--- src/rtl/gtfmac_axil_csr_slave.sv ---
// AXI4-Lite CSR responder for one GTFMAC latency-measurement channel:
// version, scratch, control, live status, clear-on-read event counter, W1C sticky errors.
module gtfmac_axil_csr_slave #(
   parameter int unsigned ADDR_W   = 6,
   parameter logic [31:0] VERSION  = 32'h0001_0000,
   parameter logic [31:0] CTRL_RST = 32'h0000_0000
) (
   input  logic        s_axi_aclk,
   input  logic        s_axi_areset,
   input  logic [31:0] s_axi_awaddr,
   input  logic        s_axi_awvalid,
   output logic        s_axi_awready,
   input  logic [31:0] s_axi_wdata,
   input  logic [3:0]  s_axi_wstrb,
   input  logic        s_axi_wvalid,
   output logic        s_axi_wready,
   output logic [1:0]  s_axi_bresp,
   output logic        s_axi_bvalid,
   input  logic        s_axi_bready,
   input  logic [31:0] s_axi_araddr,
   input  logic        s_axi_arvalid,
   output logic        s_axi_arready,
   output logic [31:0] s_axi_rdata,
   output logic [1:0]  s_axi_rresp,
   output logic        s_axi_rvalid,
   input  logic        s_axi_rready,
   output logic [31:0] ctrl_out,
   input  logic [31:0] status_in,
   input  logic        event_in,
   input  logic [7:0]  err_in
);

   localparam int unsigned DATA_W = 32;
   localparam int unsigned STRB_W = DATA_W / 8;
   localparam int unsigned ERR_W  = 8;
   localparam int unsigned IDX_W  = ADDR_W - 2;

   localparam logic [IDX_W-1:0] IDX_VERSION = IDX_W'(0);
   localparam logic [IDX_W-1:0] IDX_SCRATCH = IDX_W'(1);
   localparam logic [IDX_W-1:0] IDX_CTRL    = IDX_W'(2);
   localparam logic [IDX_W-1:0] IDX_STATUS  = IDX_W'(3);
   localparam logic [IDX_W-1:0] IDX_EVCNT   = IDX_W'(4);
   localparam logic [IDX_W-1:0] IDX_STICKY  = IDX_W'(5);

   localparam logic [1:0] RESP_OKAY   = 2'b00;
   localparam logic [1:0] RESP_SLVERR = 2'b10;

   logic              aw_held_q, aw_held_d;
   logic              w_held_q,  w_held_d;
   logic [IDX_W-1:0]  awidx_q,   awidx_d;
   logic [DATA_W-1:0] wdata_q,   wdata_d;
   logic [STRB_W-1:0] wstrb_q,   wstrb_d;
   logic              bvalid_q,  bvalid_d;
   logic [1:0]        bresp_q,   bresp_d;
   logic              rvalid_q,  rvalid_d;
   logic [DATA_W-1:0] rdata_q,   rdata_d;
   logic [1:0]        rresp_q,   rresp_d;
   logic [DATA_W-1:0] scratch_q, scratch_d;
   logic [DATA_W-1:0] ctrl_q,    ctrl_d;
   logic [DATA_W-1:0] evcnt_q,   evcnt_d;
   logic [ERR_W-1:0]  sticky_q,  sticky_d;

   logic              aw_hs, w_hs, ar_hs, wr_go, wr_mapped;
   logic [IDX_W-1:0]  wr_idx, rd_idx;
   logic [DATA_W-1:0] wr_data, wr_mask, rd_mux;
   logic [STRB_W-1:0] wr_strb;
   logic [ERR_W-1:0]  sticky_clr;
   logic              rd_slverr;
   logic              unused_c;

   assign s_axi_awready = !s_axi_areset && !aw_held_q && !bvalid_q;
   assign s_axi_wready  = !s_axi_areset && !w_held_q && !bvalid_q;
   assign s_axi_arready = !s_axi_areset && !rvalid_q;
   assign s_axi_bvalid  = bvalid_q;
   assign s_axi_bresp   = bresp_q;
   assign s_axi_rvalid  = rvalid_q;
   assign s_axi_rdata   = rdata_q;
   assign s_axi_rresp   = rresp_q;
   assign ctrl_out      = ctrl_q;

   assign unused_c = ^{s_axi_awaddr[31:ADDR_W], s_axi_awaddr[1:0],
                       s_axi_araddr[31:ADDR_W], s_axi_araddr[1:0]};

   assign aw_hs = s_axi_awvalid && s_axi_awready;
   assign w_hs  = s_axi_wvalid && s_axi_wready;
   assign ar_hs = s_axi_arvalid && s_axi_arready;

   // Write executes on the edge where both halves are available, held or live.
   assign wr_go     = (aw_held_q || aw_hs) && (w_held_q || w_hs);
   assign wr_idx    = aw_held_q ? awidx_q : s_axi_awaddr[ADDR_W-1:2];
   assign wr_data   = w_held_q ? wdata_q : s_axi_wdata;
   assign wr_strb   = w_held_q ? wstrb_q : s_axi_wstrb;
   assign wr_mapped = (wr_idx <= IDX_STICKY);
   assign rd_idx    = s_axi_araddr[ADDR_W-1:2];

   always_comb begin
      wr_mask = '0;
      for (int b = 0; b < STRB_W; b++) begin
         wr_mask[b*8 +: 8] = {8{wr_strb[b]}};
      end
   end

   always_comb begin
      rd_mux    = '0;
      rd_slverr = 1'b0;
      case (rd_idx)
         IDX_VERSION: rd_mux = VERSION;
         IDX_SCRATCH: rd_mux = scratch_q;
         IDX_CTRL:    rd_mux = ctrl_q;
         IDX_STATUS:  rd_mux = status_in;
         IDX_EVCNT:   rd_mux = evcnt_q;
         IDX_STICKY:  rd_mux = DATA_W'(sticky_q);
         default:     rd_slverr = 1'b1;
      endcase
   end

   always_comb begin
      aw_held_d  = aw_held_q;
      w_held_d   = w_held_q;
      awidx_d    = awidx_q;
      wdata_d    = wdata_q;
      wstrb_d    = wstrb_q;
      bvalid_d   = bvalid_q;
      bresp_d    = bresp_q;
      rvalid_d   = rvalid_q;
      rdata_d    = rdata_q;
      rresp_d    = rresp_q;
      scratch_d  = scratch_q;
      ctrl_d     = ctrl_q;
      evcnt_d    = evcnt_q;
      sticky_clr = '0;

      if (aw_hs) begin
         aw_held_d = 1'b1;
         awidx_d   = s_axi_awaddr[ADDR_W-1:2];
      end
      if (w_hs) begin
         w_held_d = 1'b1;
         wdata_d  = s_axi_wdata;
         wstrb_d  = s_axi_wstrb;
      end

      if (bvalid_q && s_axi_bready) begin
         bvalid_d = 1'b0;
      end
      if (wr_go) begin
         aw_held_d = 1'b0;
         w_held_d  = 1'b0;
         bvalid_d  = 1'b1;
         bresp_d   = wr_mapped ? RESP_OKAY : RESP_SLVERR;
         if (wr_idx == IDX_SCRATCH) scratch_d = (scratch_q & ~wr_mask) | (wr_data & wr_mask);
         if (wr_idx == IDX_CTRL)    ctrl_d    = (ctrl_q & ~wr_mask) | (wr_data & wr_mask);
         if (wr_idx == IDX_STICKY && wr_strb[0]) sticky_clr = wr_data[ERR_W-1:0];
      end

      // Read samples pre-write register values; R holds until rready.
      if (rvalid_q && s_axi_rready) begin
         rvalid_d = 1'b0;
      end
      if (ar_hs) begin
         rvalid_d = 1'b1;
         rdata_d  = rd_mux;
         rresp_d  = rd_slverr ? RESP_SLVERR : RESP_OKAY;
      end

      // Clear-on-read restarts from the coincident event, otherwise saturating count.
      if (ar_hs && rd_idx == IDX_EVCNT) begin
         evcnt_d = DATA_W'(event_in);
      end else if (event_in && evcnt_q != '1) begin
         evcnt_d = evcnt_q + DATA_W'(1);
      end
   end

   assign sticky_d = (sticky_q & ~sticky_clr) | err_in;

   always_ff @(posedge s_axi_aclk) begin
      if (s_axi_areset) begin
         aw_held_q <= 1'b0;
         w_held_q  <= 1'b0;
         awidx_q   <= '0;
         wdata_q   <= '0;
         wstrb_q   <= '0;
         bvalid_q  <= 1'b0;
         bresp_q   <= RESP_OKAY;
         rvalid_q  <= 1'b0;
         rdata_q   <= '0;
         rresp_q   <= RESP_OKAY;
         scratch_q <= '0;
         ctrl_q    <= CTRL_RST;
         evcnt_q   <= '0;
         sticky_q  <= '0;
      end else begin
         aw_held_q <= aw_held_d;
         w_held_q  <= w_held_d;
         awidx_q   <= awidx_d;
         wdata_q   <= wdata_d;
         wstrb_q   <= wstrb_d;
         bvalid_q  <= bvalid_d;
         bresp_q   <= bresp_d;
         rvalid_q  <= rvalid_d;
         rdata_q   <= rdata_d;
         rresp_q   <= rresp_d;
         scratch_q <= scratch_d;
         ctrl_q    <= ctrl_d;
         evcnt_q   <= evcnt_d;
         sticky_q  <= sticky_d;
      end
   end

endmodule

--- config.mk ---
export PLATFORM = asap7
export DESIGN_NAME = gtfmac_axil_csr_slave
export DESIGN_NICKNAME = d
export VERILOG_FILES = /design/src/rtl/gtfmac_axil_csr_slave.sv
export SDC_FILE = /design/constraint.sdc
export NUM_CORES = 1
export LEC_CHECK = 0
export ABC_CLOCK_PERIOD_IN_PS = 520
export BUFFER_PORTS_ARGS = -buffer_cell BUFx2_ASAP7_75t_R
export CORE_ASPECT_RATIO = 1.75
export CORE_MARGIN = 1
export CORE_UTILIZATION = 40
export CORNER = TC
export DETAILED_ROUTE_END_ITERATION = 16
export PLACE_DENSITY = 0.68
export SLEW_MARGIN = 20
export SYNTH_ARGS = -nofsm -noshare
export SYNTH_HDL_FRONTEND = slang
export SYNTH_SLANG_ARGS = --single-unit
--- constraint.sdc ---
# times in ps, capacitances in fF
create_clock -name s_axi_aclk -period 520 [get_ports s_axi_aclk]
set_input_delay 78 -clock s_axi_aclk [delete_from_list [all_inputs] [get_ports s_axi_aclk]]
set_output_delay 78 -clock s_axi_aclk [all_outputs]
set_load 1 [all_outputs]
**Word-level counts from Yosys, hierarchy flattened**

Index checks and enable logic that the tools add are counted.

- Add/subtract/negate cells: 1
- Multiply operators: 0
- Div/mod/pow operators: 0
- Order comparisons: 1
- Equal/unequal tests: 9
- Shifts and indexed selects: 0
- Muxes and demuxes: 14
- Bitwise gates (word level): 9
- Reductions and logical operators: 30

Operator list:

| kind | count |
|---|---|
| $pmux 32 s6 | 1 |
| $and 32x32->32 | 3 |
| $or 32x32->32 | 2 |
| $add 32x1->32 const B | 1 |
| $mux 32 | 1 |
| $ne 32x32->1 const B | 1 |
| $not 32->32 | 1 |
| $mux 8 | 2 |
| $logic_and 1x1->1 | 14 |
| $eq 4x2->1 const B | 3 |
| $eq 4x3->1 const B | 3 |
| $and 8x8->8 | 1 |
| $eq 4x1->1 const B | 2 |
| $mux 4 | 2 |
| $not 8->8 | 1 |
| $or 8x8->8 | 1 |
| $mux 1 | 6 |
| $reduce_bool 2->1 | 3 |
| $reduce_or 6->1 | 1 |
| $logic_not 1->1 | 5 |
| $le 4x3->1 const B | 1 |
| $logic_not 4->1 | 1 |
| $mux 2 | 2 |
| $reduce_and 2->1 | 2 |
| other kinds (2) | 4 |

- Register bits: 184
- Bits in latches: 0
- Memory bits (writable): 0
- Bits in read-only memories: 0
- Bits of input ports: 148
- Output and inout bits: 73
- Word-level logic and storage cells: 79
- Memories kept: 0

**Longest topological paths before layout**

Gate-level depths: netlist of the first run.

- Depth in word-level cells: 10
- Depth in mapped cells: 10
- Gate-level depth less buffers: 6

**Least setup slack after synthesis of the first run**

No wires, ideal clock.

- Path kind: in2reg
- From: input port s_axi_areset
- To: register ctrl_q[22] (netlist: ctrl_out[22])
- Setup time: 19.7 ps
- Data arrival time: 298.4 ps
- Data required time: 500.3 ps
- Path slack: 201.8 ps
- Stages: 9
- Buffers on the path: 3
- Path through: INVx1 > AO22x1 > OA211x2 > BUFx6f > AND3x1 > BUFx3 > BUFx4f > NOR3x1 > AO21x1

- Longest elaborated chain between the ends: 7
- Elaborated cells on any way between the ends: 11
- Classes of those cells: reduce/logical (11)

Ends and longest elaborated chain:

| what | line | RTL |
|---|---|---|
| start: declaration | 9 | `input logic s_axi_areset,` |
| $logic_not 1->1 | 71, 72 |  |
| $logic_and 1x1->1, on equally long branches (2 in series) | 71, 72 |  |
| $logic_and 1x1->1, on equally long branches | 84, 85 |  |
| $logic_or 1x1->1 | 89 | `assign wr_go = (aw_held_q \|\| aw_hs) && (w_held_q \|\| w_hs);` |
| $logic_and 1x1->1 | 89 |  |
| $reduce_and 2->1 (no source line) | n/a |  |
| end signal: assignment | 204 | `ctrl_q <= ctrl_d;` |
| end: declaration | 59 | `logic [DATA_W-1:0] ctrl_q, ctrl_d;` |

Parallel ways exist; a longest one is shown, timed or not.
A chain may end at the register's enable or synchronous reset.

**Worst setup path after layout of the first run**

- From: register aw_held_q
- To: register scratch_q[25]

- Longest elaborated chain between the ends: 7
- Elaborated cells on any way between the ends: 9
- Classes of those cells: eq/ne (1); mux (1); reduce/logical (7)

Ends and longest elaborated chain:

| what | line | RTL |
|---|---|---|
| start: declaration | 48 | `logic aw_held_q, aw_held_d;` |
| start signal: assignment | 193 | `aw_held_q <= aw_held_d;` |
| $logic_not 1->1 | 71 | `assign s_axi_awready = !s_axi_areset && !aw_held_q && !bvalid_q;` |
| $logic_and 1x1->1 (2 in series) | 71 |  |
| $logic_and 1x1->1 | 84 | `assign aw_hs = s_axi_awvalid && s_axi_awready;` |
| $logic_or 1x1->1 | 89 |  |
| $logic_and 1x1->1 | 89 |  |
| $reduce_and 2->1 (no source line) * | n/a |  |
| end signal: assignment | 203 | `scratch_q <= scratch_d;` |
| end: declaration | 58 | `logic [DATA_W-1:0] scratch_q, scratch_d;` |

Mark *: on every way between the ends. The rest lies on a longest branch, timed or not.

==> metrics.csv, run 1 <==
stage,metric,value,unit
clock_network,Sinks on Clock Net,182,
clock_network,number of buffers between clock root and the deepest sink,2,
floorplanning,number of rows created at floorplan,89,
clock_network,master cell of the clock root buffer,BUFx8_ASAP7_75t_R,
clock_network,clock slew at reported path FFs,17,ps
clock_network,CTS tree,done,
timing,unrepaired setup endpoints after global routing,no,
final_layout,area added between synthesis and finish,14.5,%
synthesis,number of instances in the synthesized netlist,1005,
timing,worst slew margin relative to its limit,0.255,
floorplanning,die height,26.3,um
drt,M4 layer wire length in the routed design,267,um
synthesis,synthesized flop and latch total,182,
floorplanning,initial core utilization,0.405,
timing,final hold vios,0,
final_layout,utilization after layout,0.464,
floorplanning,DIE WIDTH,15.9,um
drt,violation count after the first detailed-route iteration,200,
timing,FMAX,2600,MHz
drt,vias per std cell,7.25,
synthesis,netlist area before placement,135,um2
critical_path,endpoint kind of the worst setup timing path,register,
placed_design,hpwl dp,2160,um
drt,detailed-routing wirelength on M2,1130,um
drt,number of nets with antenna violations after detailed routing,0,
job,MaxCap Viol Count,0,
clock_network,cts bufs inserted,17,
final_layout,summed area of non-filler cells in the final layout,154,um2
final_layout,"number of standard cells in the layout, taps in and fillers out",1306,
critical_path,"Slowest-stage cell, CP",AND4x1_ASAP7_75t_R,
final_layout,number of nets in the final layout,1263,
final_layout,fraction of layout cells with a size suffix above 1,0.357,
grt,remaining global-route overflow,0,
drt,number of iterations in the first detailed-routing pass,4,
synthesis,synth warn,1,
grt,via count of the first global-routing pass,8708,
timing,clock tree skew after final layout,9.37,ps
synthesis,Area contributors post-synth,"DFFHQNx1_ASAP7_75t_R (39%), NAND2x1_ASAP7_75t_R (9.0%), NOR3x1_ASAP7_75t_R (8.0%)",
final_layout,# fillers,1691,
critical_path,Critical Path RT,592,ps
power_and_ir_drop,P_leak,141,nW
critical_path,maximum fanout encountered on the critical timing path,16,
placed_design,port bufs,162,
drt,wire length on M3,1420,um
critical_path,CP peak stage delay,100,ps
drt,post-route DRC violation count,0,
critical_path,kind of start point of the critical path,register,
floorplanning,number of I/O pins,221,
timing,setup tns final,0,ps
timing,final setup slack of the worst path,135,ps
critical_path,ordered cell list for the critical path,INVx2 -> AO22x1 -> OA211x2 -> AND4x1 -> NOR3x1 -> AO21x1,
grt,overall track demand over capacity in global routing,0.0844,
hold_path,worst min path class,primary input to register,
grt,first-pass GRT wire length,4470,um
synthesis,Post-synth ARST share,0,
critical_path,Crit Path Class,register to register,
power_and_ir_drop,power per cell area,6510,mW/mm2
clock_network,number of buffers added to fix hold violations after cts,0,
power_and_ir_drop,Worst IR Drop VDD,2.97,mV
final_layout,count of inserted antenna diode cells,0,
clock_network,Worst-Skew Late Latency,82,ps
synthesis,post-synthesis cell type with the largest combined area,DFFHQNx1_ASAP7_75t_R,
synthesis,predominant post-synthesis flop cell,DFFHQNx1_ASAP7_75t_R,
drt,vias post-DR,9462,
drt,detailed-route wire length,2910,um
synthesis,most used standard cell by instance count after synthesis,DFFHQNx1_ASAP7_75t_R,
timing,total setup violations reported at the end of the flow,0,
synthesis,share of Yosys cell area claimed by the top area cell type,0.394,
synthesis,sequential fraction of the synthesis area,0.394,
synthesis,Mapped Avg Cell Area,0.134,um2
timing,time the worst path needs with I/O delays and setup,385,ps
clock_network,CTS H-tree depth,4,
status,status,completed,
timing,final-report max-slew violation count,0,
timing,part of the cycle the worst path needs,0.740,
drt,routed length per instance,2.23,um
placed_design,Cell Count Post-Placement,1272,
synthesis,Netlist cell types,42,
floorplanning,die area,417,um2
clock_network,post-cts repair resize count,0,
placed_design,placer congestion estimate,0.522,
placed_design,Placement Setup Slack,118,ps
placed_design,area post-placement,145,um2
floorplanning,placeable core region,332,um2
clock_network,number of buffers inserted to repair setup after CTS,0,
critical_path,Crit path arrival time,457,ps
timing,Worst Tran Pin Value,238,ps
grt,maximum number of pins on one net before global-route repair,103,
synthesis,list of most frequent post-synthesis cells,"DFFHQNx1_ASAP7_75t_R (182), NAND2x1_ASAP7_75t_R (139), AO21x1_ASAP7_75t_R (99), INVx1_ASAP7_75t_R (94), OA211x2_ASAP7_75t_R (85)",
[flip-flops by register name (all words and copies together), names as in the netlist, 4 cells and up]
name	flops
evcnt_q	32
s_axi_rdata	32
awidx_q	4
ctrl_out	32
wstrb_q	4
sticky_q	8
wdata_q	32
scratch_q	32
[worst paths after layout]
path,from,endpoint,slack [ps],cells after the start
worst max-delay path,aw_held_q$_SDFFE_PP0P_,scratch_q[25]$_SDFFE_PP0P_,135,6
worst min-delay path,err_in[3],sticky_q[3]$_SDFF_PP0_,21,2
worst max register to register,aw_held_q$_SDFFE_PP0P_,scratch_q[25]$_SDFFE_PP0P_,135,6
worst min register to register,s_axi_rdata[2]$_SDFFE_PP0P_,s_axi_rdata[2]$_SDFFE_PP0P_,63,2
[area by class of cell]
class	instances	area [um2]	share of cell area
clock inverter	11	1.40	0.00908
inverter	96	4.24	0.0275
tie	2	0.0875	0.000567
timing repair buffer	173	13.7	0.0887
sequential	182	53.1	0.344
clock buffer	21	6.50	0.0422
multi-input combinational	643	70.0	0.454
tap	178	5.19	0.0337
[power by group]
group          switching, W  total, W  internal, W
combinational     0.0000539  0.000101    0.0000468
clock              0.000183  0.000461     0.000278
sequential       0.00000999  0.000442     0.000432
total              0.000247   0.00100     0.000757
[cells by family (layout without fill, tap and decap cells)]
group / Yosys count / in the layout / synth area share
flops: 182 / 182 / 0.394
buf+inv: 179 / 301 / 0.0854
simple gates: 347 / 347 / 0.268
compound gates: 284 / 284 / 0.237
other cells: 1 / 2 / 0.000325
xor+xnor: 12 / 12 / 0.0149
[routing by layer]
layer / vias up / global-route usage / part of all wire
M7: - / 0 / 0
M6: 0 / 0 / 0
M5: 0 / 0.0269 / 0.032
M4: 96 / 0.0333 / 0.092
M3: 450 / 0.166 / 0.49
M2: 5191 / 0.187 / 0.39
M1: 3725 / - / -
[stage by stage]
| stage | hold slack [ps] | power (W) |
|---|---|---|
| 2_1_floorplan | 59.3 | 0.000531 |
| 3_3_place_gp | 63.1 | 0.000552 |
| 3_5_place_dp | 63.0 | 0.000553 |
| 4_1_cts | 17.4 | 0.00101 |
| 5_1_grt | 16.3 | 0.00103 |
| 6_report | 21.3 | 0.00100 |
[critical path: cells and delay by family, from the launching register on]
family / cells / cell delay [ps]
AO/OA/AOI/OAI: 3 / 112
buffers and inverters: 1 / 32
flip-flops: 1 / 76
AND/OR/NAND/NOR: 2 / 144
[placed cells by master (no fill, tap or decap), types with 3 or more instances in the layout]
cell type / n
AND2x2_ASAP7_75t_R: 25
NAND2x1_ASAP7_75t_R: 139
XNOR2x1_ASAP7_75t_R: 6
AO21x1_ASAP7_75t_R: 99
NOR3x1_ASAP7_75t_R: 67
OAI21x1_ASAP7_75t_R: 20
AOI21x1_ASAP7_75t_R: 11
INVx3_ASAP7_75t_R: 6
OR5x1_ASAP7_75t_R: 3
BUFx3_ASAP7_75t_R: 6
INVx1_ASAP7_75t_R: 93
AND4x1_ASAP7_75t_R: 7
BUFx6f_ASAP7_75t_R: 3
DFFHQNx1_ASAP7_75t_R: 182
OA21x2_ASAP7_75t_R: 28
OR3x1_ASAP7_75t_R: 49
NOR2x1_ASAP7_75t_R: 9
AOI211x1_ASAP7_75t_R: 3
OA211x2_ASAP7_75t_R: 85
BUFx24_ASAP7_75t_R: 4
INVx2_ASAP7_75t_R: 3
BUFx2_ASAP7_75t_R: 161
BUFx16f_ASAP7_75t_R: 16
XNOR2x2_ASAP7_75t_R: 4
OA222x2_ASAP7_75t_R: 31
OR4x1_ASAP7_75t_R: 11
AND3x1_ASAP7_75t_R: 19
OR2x2_ASAP7_75t_R: 7
(Power assumes the default switching activity.)
==> run 2: changes to the inputs <==
--- a/config.mk
+++ b/config.mk
@@ -5,14 +5,14 @@
 export SDC_FILE = /design/constraint.sdc
 export NUM_CORES = 1
 export LEC_CHECK = 0
-export ABC_CLOCK_PERIOD_IN_PS = 520
+export ABC_CLOCK_PERIOD_IN_PS = 320
 export BUFFER_PORTS_ARGS = -buffer_cell BUFx2_ASAP7_75t_R
 export CORE_ASPECT_RATIO = 1.75
 export CORE_MARGIN = 1
 export CORE_UTILIZATION = 40
 export CORNER = TC
 export DETAILED_ROUTE_END_ITERATION = 16
-export PLACE_DENSITY = 0.68
+export PLACE_DENSITY = 0.7
 export SLEW_MARGIN = 20
 export SYNTH_ARGS = -nofsm -noshare
 export SYNTH_HDL_FRONTEND = slang
==> constraint.sdc (replaced) <==
# times in ps, capacitances in fF
create_clock -name s_axi_aclk -period 320 [get_ports s_axi_aclk]
set_input_delay 48 -clock s_axi_aclk [delete_from_list [all_inputs] [get_ports s_axi_aclk]]
set_output_delay 48 -clock s_axi_aclk [all_outputs]
set_load 1 [all_outputs]
==> run 2 against run 1 <==
  * Total power grew 69%
  * Critical endpoint is now evcnt_q[27]$_SDFFE_PP0P_
  * Clock power grew 73%
  * Largest cell class unchanged
  * Clock skew grew 2.0 ps
  * First-iteration DRC count shrank 2.5%
  * Register-to-register slack lost 120 ps
  * Highest routed layer unchanged
  * Critical path depth is the same
==> metrics.csv, run 2 (synthesized netlist as in run 1, its figures left out) <==
stage,metric,value,unit,change
status,status,completed,,
timing,time the worst path needs with I/O delays and setup,307,ps,-77.5 ps
clock_network,CTS H-tree depth,4,,unchanged
critical_path,endpoint kind of the worst setup timing path,register,,
timing,total setup violations reported at the end of the flow,0,,unchanged
clock_network,clock slew at reported path FFs,14,ps,-3 ps
timing,final hold vios,0,,unchanged
drt,number of iterations in the first detailed-routing pass,4,,unchanged
drt,violation count after the first detailed-route iteration,195,,-2.5%
final_layout,fraction of layout cells with a size suffix above 1,0.406,,+0.0485
power_and_ir_drop,proportion of total power due to net switching,0.234,,-0.0118
timing,setup tns final,0,ps,unchanged
hold_path,worst min path class,primary input to register,,
timing,clock tree skew after final layout,11.4,ps,+2.02 ps
timing,part of the cycle the worst path needs,0.961,,+0.221
power_and_ir_drop,Worst IR Drop VDD,4.86,mV,+64%
drt,M4 layer wire length in the routed design,240,um,-10%
power_and_ir_drop,switching pwr,0.000397,W,+60%
floorplanning,DIE WIDTH,15.9,um,unchanged
job,MaxCap Viol Count,0,,unchanged
grt,via count of the first global-routing pass,9140,,+5.0%
final_layout,count of inserted antenna diode cells,0,,unchanged
placed_design,hpwl dp,2250,um,+4.3%
power_and_ir_drop,P_leak,155,nW,+9.7%
timing,worst slew margin relative to its limit,0.322,,+0.0670
critical_path,maximum fanout encountered on the critical timing path,6,,-10
clock_network,post-cts repair resize count,0,,unchanged
clock_network,Sinks on Clock Net,182,,unchanged
grt,overall track demand over capacity in global routing,0.0861,,+0.00177
drt,wire length on M3,1500,um,+5.6%
critical_path,ordered cell list for the critical path,OR4x1 -> OR3x1 -> OR3x2 -> OR4x1 -> OR3x1 -> AO21x2,,
final_layout,"commonest non-fill, non-tap cells in the layout","BUFx2_ASAP7_75t_R (211), DFFHQNx1_ASAP7_75t_R (182), NAND2x1_ASAP7_75t_R (139)",,
drt,highest routing layer actually used,M5,,
drt,vias per std cell,7.03,,-2.9%
final_layout,most common library cell in the layout ignoring fill and taps,BUFx2_ASAP7_75t_R,,
timing,unrepaired setup endpoints after global routing,no,,
floorplanning,die area,417,um2,unchanged
power_and_ir_drop,internal power,0.00130,W,+71%
grt,first-pass GRT wire length,4610,um,+3.0%
drt,routed length per instance,2.12,um,-5.0%
floorplanning,number of I/O pins,221,,unchanged
final_layout,"number of standard cells in the layout, taps in and fillers out",1398,,+7.0%
timing,Worst Tran Pin Value,217,ps,-21.4 ps
clock_network,number of buffers between clock root and the deepest sink,2,,unchanged
floorplanning,die height,26.3,um,unchanged
critical_path,Critical Path RT,393,ps,-199 ps
critical_path,Top delay family on crit path,simple AND/OR/NAND/NOR gates,,
final_layout,# fillers,1670,,-1.2%
drt,vias post-DR,9830,,+3.9%
timing,FMAX,3250,MHz,+25%
power_and_ir_drop,sequential share of power,0.424,,-0.016
clock_network,cts bufs inserted,17,,unchanged
critical_path,kind of start point of the critical path,register,,
final_layout,area added between synthesis and finish,20.2,%,
drt,post-route DRC violation count,0,,unchanged
placed_design,port bufs,162,,unchanged
grt,remaining global-route overflow,0,,unchanged
grt,maximum number of pins on one net before global-route repair,103,,unchanged
floorplanning,initial core utilization,0.405,,unchanged
critical_path,crit path buf inv count,0,,-1
timing,final-report max-slew violation count,0,,unchanged
placed_design,Cell Count Post-Placement,1320,,+3.8%
final_layout,number of nets in the final layout,1356,,+7.4%
floorplanning,number of rows created at floorplan,89,,unchanged
critical_path,Crit Path Class,register to register,,
drt,number of nets with antenna violations after detailed routing,0,,unchanged
power_and_ir_drop,portion of total power attributed to combinational logic,0.104,,+0.004
drt,detailed-route wire length,2960,um,+1.7%
power_and_ir_drop,part of the power in the clock network,0.472,,+0.013
power_and_ir_drop,power per cell area,10500,mW/mm2,+61%
clock_network,CTS tree,done,,
critical_path,CP peak stage delay,53,ps,-47 ps
floorplanning,placeable core region,332,um2,unchanged
drt,detailed-routing wirelength on M2,1130,um,-0.26%
critical_path,Crit path arrival time,381,ps,-77 ps
placed_design,placer congestion estimate,0.528,,+1.2%
critical_path,"Slowest-stage cell, CP",DFFHQNx1_ASAP7_75t_R,,
clock_network,Worst-Skew Late Latency,83,ps,about the same
clock_network,master cell of the clock root buffer,BUFx8_ASAP7_75t_R,,
-- run 2: cell count changes in the layout (fill, tap and decap cells not counted), sizes merged --
cell and change:
BUF +97, CKINVDC -1, INV -4
-- run 2: worst paths after layout --
path | slack [ps] | cells past startpoint | to | startpoint
worst max-delay path | 13 | 6 | evcnt_q[27]$_SDFFE_PP0P_ | evcnt_q[10]$_SDFFE_PP0P_
worst min-delay path | 3 | 4 | s_axi_rdata[26]$_SDFFE_PP0P_ | status_in[26]
worst max register to register | 13 | 6 | evcnt_q[27]$_SDFFE_PP0P_ | evcnt_q[10]$_SDFFE_PP0P_
worst min register to register | 63 | 2 | s_axi_rdata[16]$_SDFFE_PP0P_ | s_axi_rdata[16]$_SDFFE_PP0P_
-- run 2: what timing repair did --
action | CTS | global route
hold endpoints to repair | 34 | 13
endpoints found under the setup margin | 0 | 0
setup buffers | 0 | 0
hold buffers | 34 | 13
-- run 2: stage by stage --
stage / hold slack [ps] / cell area (um2) / utilization / power, W / setup slack (ps)
after CTS: 0.0549 / 161 / 0.484 / 0.00170 / 15.7
after detailed placement: 62.7 / 150 / 0.452 / 0.000904 / 15.9
after global placement: 63.1 / 150 / 0.452 / 0.000902 / 17.7
final: 3.30 / 162 / 0.487 / 0.00169 / 12.5
after floorplan: 58.9 / 135 / - / 0.000863 / 5.50
after global routing: 0.113 / 162 / 0.487 / 0.00173 / 7.56
-- run 2: layout make-up --
class | count | area [um2] | share of cell area
multi-input cells | 643 | 70.0 | 0.433
clock buffers | 25 | 7.48 | 0.0462
repair buffers | 266 | 21.0 | 0.130
flip-flops and latches | 182 | 53.1 | 0.328
tie cells | 2 | 0.0875 | 0.000541
inverters | 96 | 4.24 | 0.0262
clock inverters | 6 | 0.744 | 0.00460
well taps | 178 | 5.19 | 0.0321
-- run 2: power by group through the flow --
| stage | Combinational, W | Sequential [W] | Clock (W) |
|---|---|---|---|
| 2_1_floorplan | 0.000126 | 0.000737 | 0 |
| 3_3_place_gp | 0.000165 | 0.000737 | 0 |
| 3_5_place_dp | 0.000166 | 0.000738 | 0 |
| 4_1_cts | 0.000174 | 0.000718 | 0.000806 |
| 5_1_grt | 0.000185 | 0.000718 | 0.000824 |
| 6_report | 0.000176 | 0.000718 | 0.000798 |
-- run 2: layer usage --
layer  GRT usage  up-vias
M1             -     3913
M2         0.189     5351
M3         0.177      468
M4        0.0262       98
M5        0.0268        0
M6             0        0
M7             0        -
-- run 2: worst reg2reg max path, stage by stage, from the launching register on --
cell and delay [ps]:
DFFHQNx1_ASAP7_75t_R 53, OR4x1_ASAP7_75t_R 50, OR3x1_ASAP7_75t_R 42, OR3x2_ASAP7_75t_R 47, OR4x1_ASAP7_75t_R 47, OR3x1_ASAP7_75t_R 36, AO21x2_ASAP7_75t_R 26
==> run 3: changes to the inputs <==
--- a/config.mk
+++ b/config.mk
@@ -7,7 +7,7 @@
 export LEC_CHECK = 0
 export ABC_CLOCK_PERIOD_IN_PS = 320
 export BUFFER_PORTS_ARGS = -buffer_cell BUFx2_ASAP7_75t_R
-export CORE_ASPECT_RATIO = 1.75
+export CORE_ASPECT_RATIO = 1.4
 export CORE_MARGIN = 1
 export CORE_UTILIZATION = 40
 export CORNER = TC
==> run 3 against run 2 <==
  * Die area down 0.45%
  * Largest cell class unchanged
  * Maximum frequency shrank 2.3%
  * Clock power fell by 2%
  * Core utilization is 0.51 points lower
  * Critical path type unchanged
  * Critical path depth unchanged
  * Total power shrank 0.90%
  * Critical endpoint unchanged
  * Sequential power is essentially flat
  * Highest routed layer unchanged
  * Wire length up 0.57%
==> metrics.csv, run 3 (synthesized netlist as in run 1, its figures left out) <==
stage,metric,value,unit,change
job,MaxCap Viol Count,0,,unchanged
placed_design,hpwl dp,2250,um,about the same
drt,routed length per instance,2.17,um,+2.3%
final_layout,area added between synthesis and finish,19.5,%,
final_layout,fraction of layout cells with a size suffix above 1,0.403,,-0.00294
final_layout,count of inserted antenna diode cells,0,,unchanged
timing,final-report max-slew violation count,0,,unchanged
power_and_ir_drop,Worst IR Drop VDD,4.85,mV,-0.32%
final_layout,# fillers,1643,,-1.6%
critical_path,maximum fanout encountered on the critical timing path,8,,+2
drt,vias per std cell,7.19,,+2.2%
drt,number of iterations in the first detailed-routing pass,4,,unchanged
placed_design,area post-placement,150,um2,-0.43%
critical_path,Crit Path Class,register to register,,
grt,first-pass GRT wire length,4680,um,+1.7%
timing,Worst Tran Pin Value,255,ps,+37.7 ps
clock_network,Worst-Skew Late Latency,81,ps,-3 ps
drt,detailed-route wire length,2980,um,+0.57%
clock_network,CTS tree,done,,
timing,clock tree skew after final layout,7.54,ps,-3.84 ps
floorplanning,placeable core region,334,um2,+0.42%
floorplanning,die area,415,um2,-0.45%
final_layout,utilization after layout,0.482,,-0.00506
timing,final hold vios,0,,unchanged
critical_path,Critical Path RT,392,ps,about the same
timing,part of the cycle the worst path needs,0.983,,+0.0226
final_layout,"commonest non-fill, non-tap cells in the layout","BUFx2_ASAP7_75t_R (206), DFFHQNx1_ASAP7_75t_R (182), NAND2x1_ASAP7_75t_R (139)",,
final_layout,most common library cell in the layout ignoring fill and taps,BUFx2_ASAP7_75t_R,,
clock_network,master cell of the clock root buffer,BUFx8_ASAP7_75t_R,,
clock_network,clock slew at reported path FFs,14,ps,about the same
clock_network,cts bufs inserted,17,,unchanged
timing,total setup violations reported at the end of the flow,0,,unchanged
status,status,completed,,
critical_path,Crit path arrival time,387,ps,+6 ps
drt,post-route DRC violation count,0,,unchanged
drt,vias post-DR,9876,,+0.47%
critical_path,endpoint kind of the worst setup timing path,register,,
placed_design,port bufs,162,,unchanged
clock_network,CTS H-tree depth,4,,unchanged
timing,time the worst path needs with I/O delays and setup,315,ps,+7.24 ps
timing,FMAX,3180,MHz,-2.3%
floorplanning,die height,23.7,um,-9.8%
drt,number of nets with antenna violations after detailed routing,0,,unchanged
timing,worst slew margin relative to its limit,0.204,,-0.118
power_and_ir_drop,power per cell area,10400,mW/mm2,-0.28%
final_layout,number of nets in the final layout,1352,,-0.29%
hold_path,worst min path class,primary input to register,,
final_layout,summed area of non-filler cells in the final layout,161,um2,-0.62%
floorplanning,number of rows created at floorplan,80,,-10%
floorplanning,initial core utilization,0.403,,-0.00170
clock_network,Sinks on Clock Net,182,,unchanged
grt,overall track demand over capacity in global routing,0.0881,,+0.00201
critical_path,kind of start point of the critical path,register,,
drt,violation count after the first detailed-route iteration,222,,+14%
grt,remaining global-route overflow,0,,unchanged
placed_design,placer congestion estimate,0.550,,+4.0%
floorplanning,DIE WIDTH,17.5,um,+10%
clock_network,number of buffers between clock root and the deepest sink,2,,unchanged
timing,setup tns final,0,ps,unchanged
grt,maximum number of pins on one net before global-route repair,103,,unchanged
timing,unrepaired setup endpoints after global routing,no,,
floorplanning,number of I/O pins,221,,unchanged
power_and_ir_drop,P_leak,154,nW,-0.47%
grt,via count of the first global-routing pass,9215,,+0.82%
==> run 3: cell types whose count changed in the layout (fill, tap and decap cells not counted) <==
cell / before / now
BUFx2_ASAP7_75t_R: 211 / 206
BUFx3_ASAP7_75t_R: 46 / 41
BUFx6f_ASAP7_75t_R: 9 / 14
BUFx10_ASAP7_75t_R: 3 / 0
INVx3_ASAP7_75t_R: 3 / 5
INVx5_ASAP7_75t_R: 2 / 0
BUFx4f_ASAP7_75t_R: 0 / 1
CKINVDCx5p33_ASAP7_75t_R: 1 / 0
CKINVDCx6p67_ASAP7_75t_R: 0 / 1
INVx6_ASAP7_75t_R: 0 / 1
==> run 3: worst paths after layout <==
check / cells after the start / from / slack (ps) / to
worst min register to register: 2 / s_axi_rdata[16]$_SDFFE_PP0P_ / 63 / s_axi_rdata[16]$_SDFFE_PP0P_
worst min-delay path: 2 / s_axi_wdata[8] / 4 / wdata_q[8]$_SDFFE_PP0P_
worst max-delay path: 6 / evcnt_q[3]$_SDFFE_PP0P_ / 5 / evcnt_q[27]$_SDFFE_PP0P_
worst max register to register: 6 / evcnt_q[3]$_SDFFE_PP0P_ / 5 / evcnt_q[27]$_SDFFE_PP0P_
==> run 3: critical path: stages (launching register included) <==
cell and delay [ps]:
DFFHQNx1_ASAP7_75t_R 55, OR4x1_ASAP7_75t_R 39, OR3x1_ASAP7_75t_R 53, OR3x2_ASAP7_75t_R 52, OR4x1_ASAP7_75t_R 44, OR3x1_ASAP7_75t_R 35, AO21x2_ASAP7_75t_R 26
==> run 3: what timing repair did <==
action | in CTS | in global routing
setup buffers | 0 | 0
gates resized for setup | 0 | 0
hold buffers | 32 | 13
endpoints found under the hold margin | 32 | 13
==> run 3: per-stage QoR <==
step	std cells	total power (W)	worst slack, ps	hold slack, ps
2_1_floorplan	1006	0.000863	5.50	58.9
3_3_place_gp	1300	0.000903	12.4	63.2
3_5_place_dp	1300	0.000904	12.0	63.4
4_1_cts	1361	0.00168	9.15	0.0273
5_1_grt	1374	0.00171	0.928	0.0906
6_report	1374	0.00168	5.29	3.63
==> run 3: routing by layer <==
layer  vias to the layer above  routed length, um  part of all wire  track usage
M4                         107                228             0.077       0.0268
M2                        5380               1210              0.41        0.206
M1                        3903                  -                 -            -
M5                           0                101             0.034       0.0254
M6                           0                  0                 0            0
M7                           -                  0                 0            0
M3                         486               1440              0.48        0.173
==> run 3: layout make-up <==
class | instances | area, um2 | area share
clock buffers | 22 | 7.17 | 0.0446
clock inverters | 7 | 0.831 | 0.00517
inverters | 96 | 4.24 | 0.0264
multi-input cells | 643 | 70.0 | 0.435
flip-flops and latches | 182 | 53.1 | 0.330
well taps | 160 | 4.67 | 0.0290
tie cells | 2 | 0.0875 | 0.000544
repair buffers | 262 | 20.7 | 0.129
==> run 3: power by group <==
part / switching (W) / internal (W) / leakage, nW
Clock: 0.000289 / 0.000494 / 12.1
Combinational: 0.0000920 / 0.0000837 / 101
Sequential: 0.0000154 / 0.000703 / 40.2
Total: 0.000396 / 0.00128 / 154
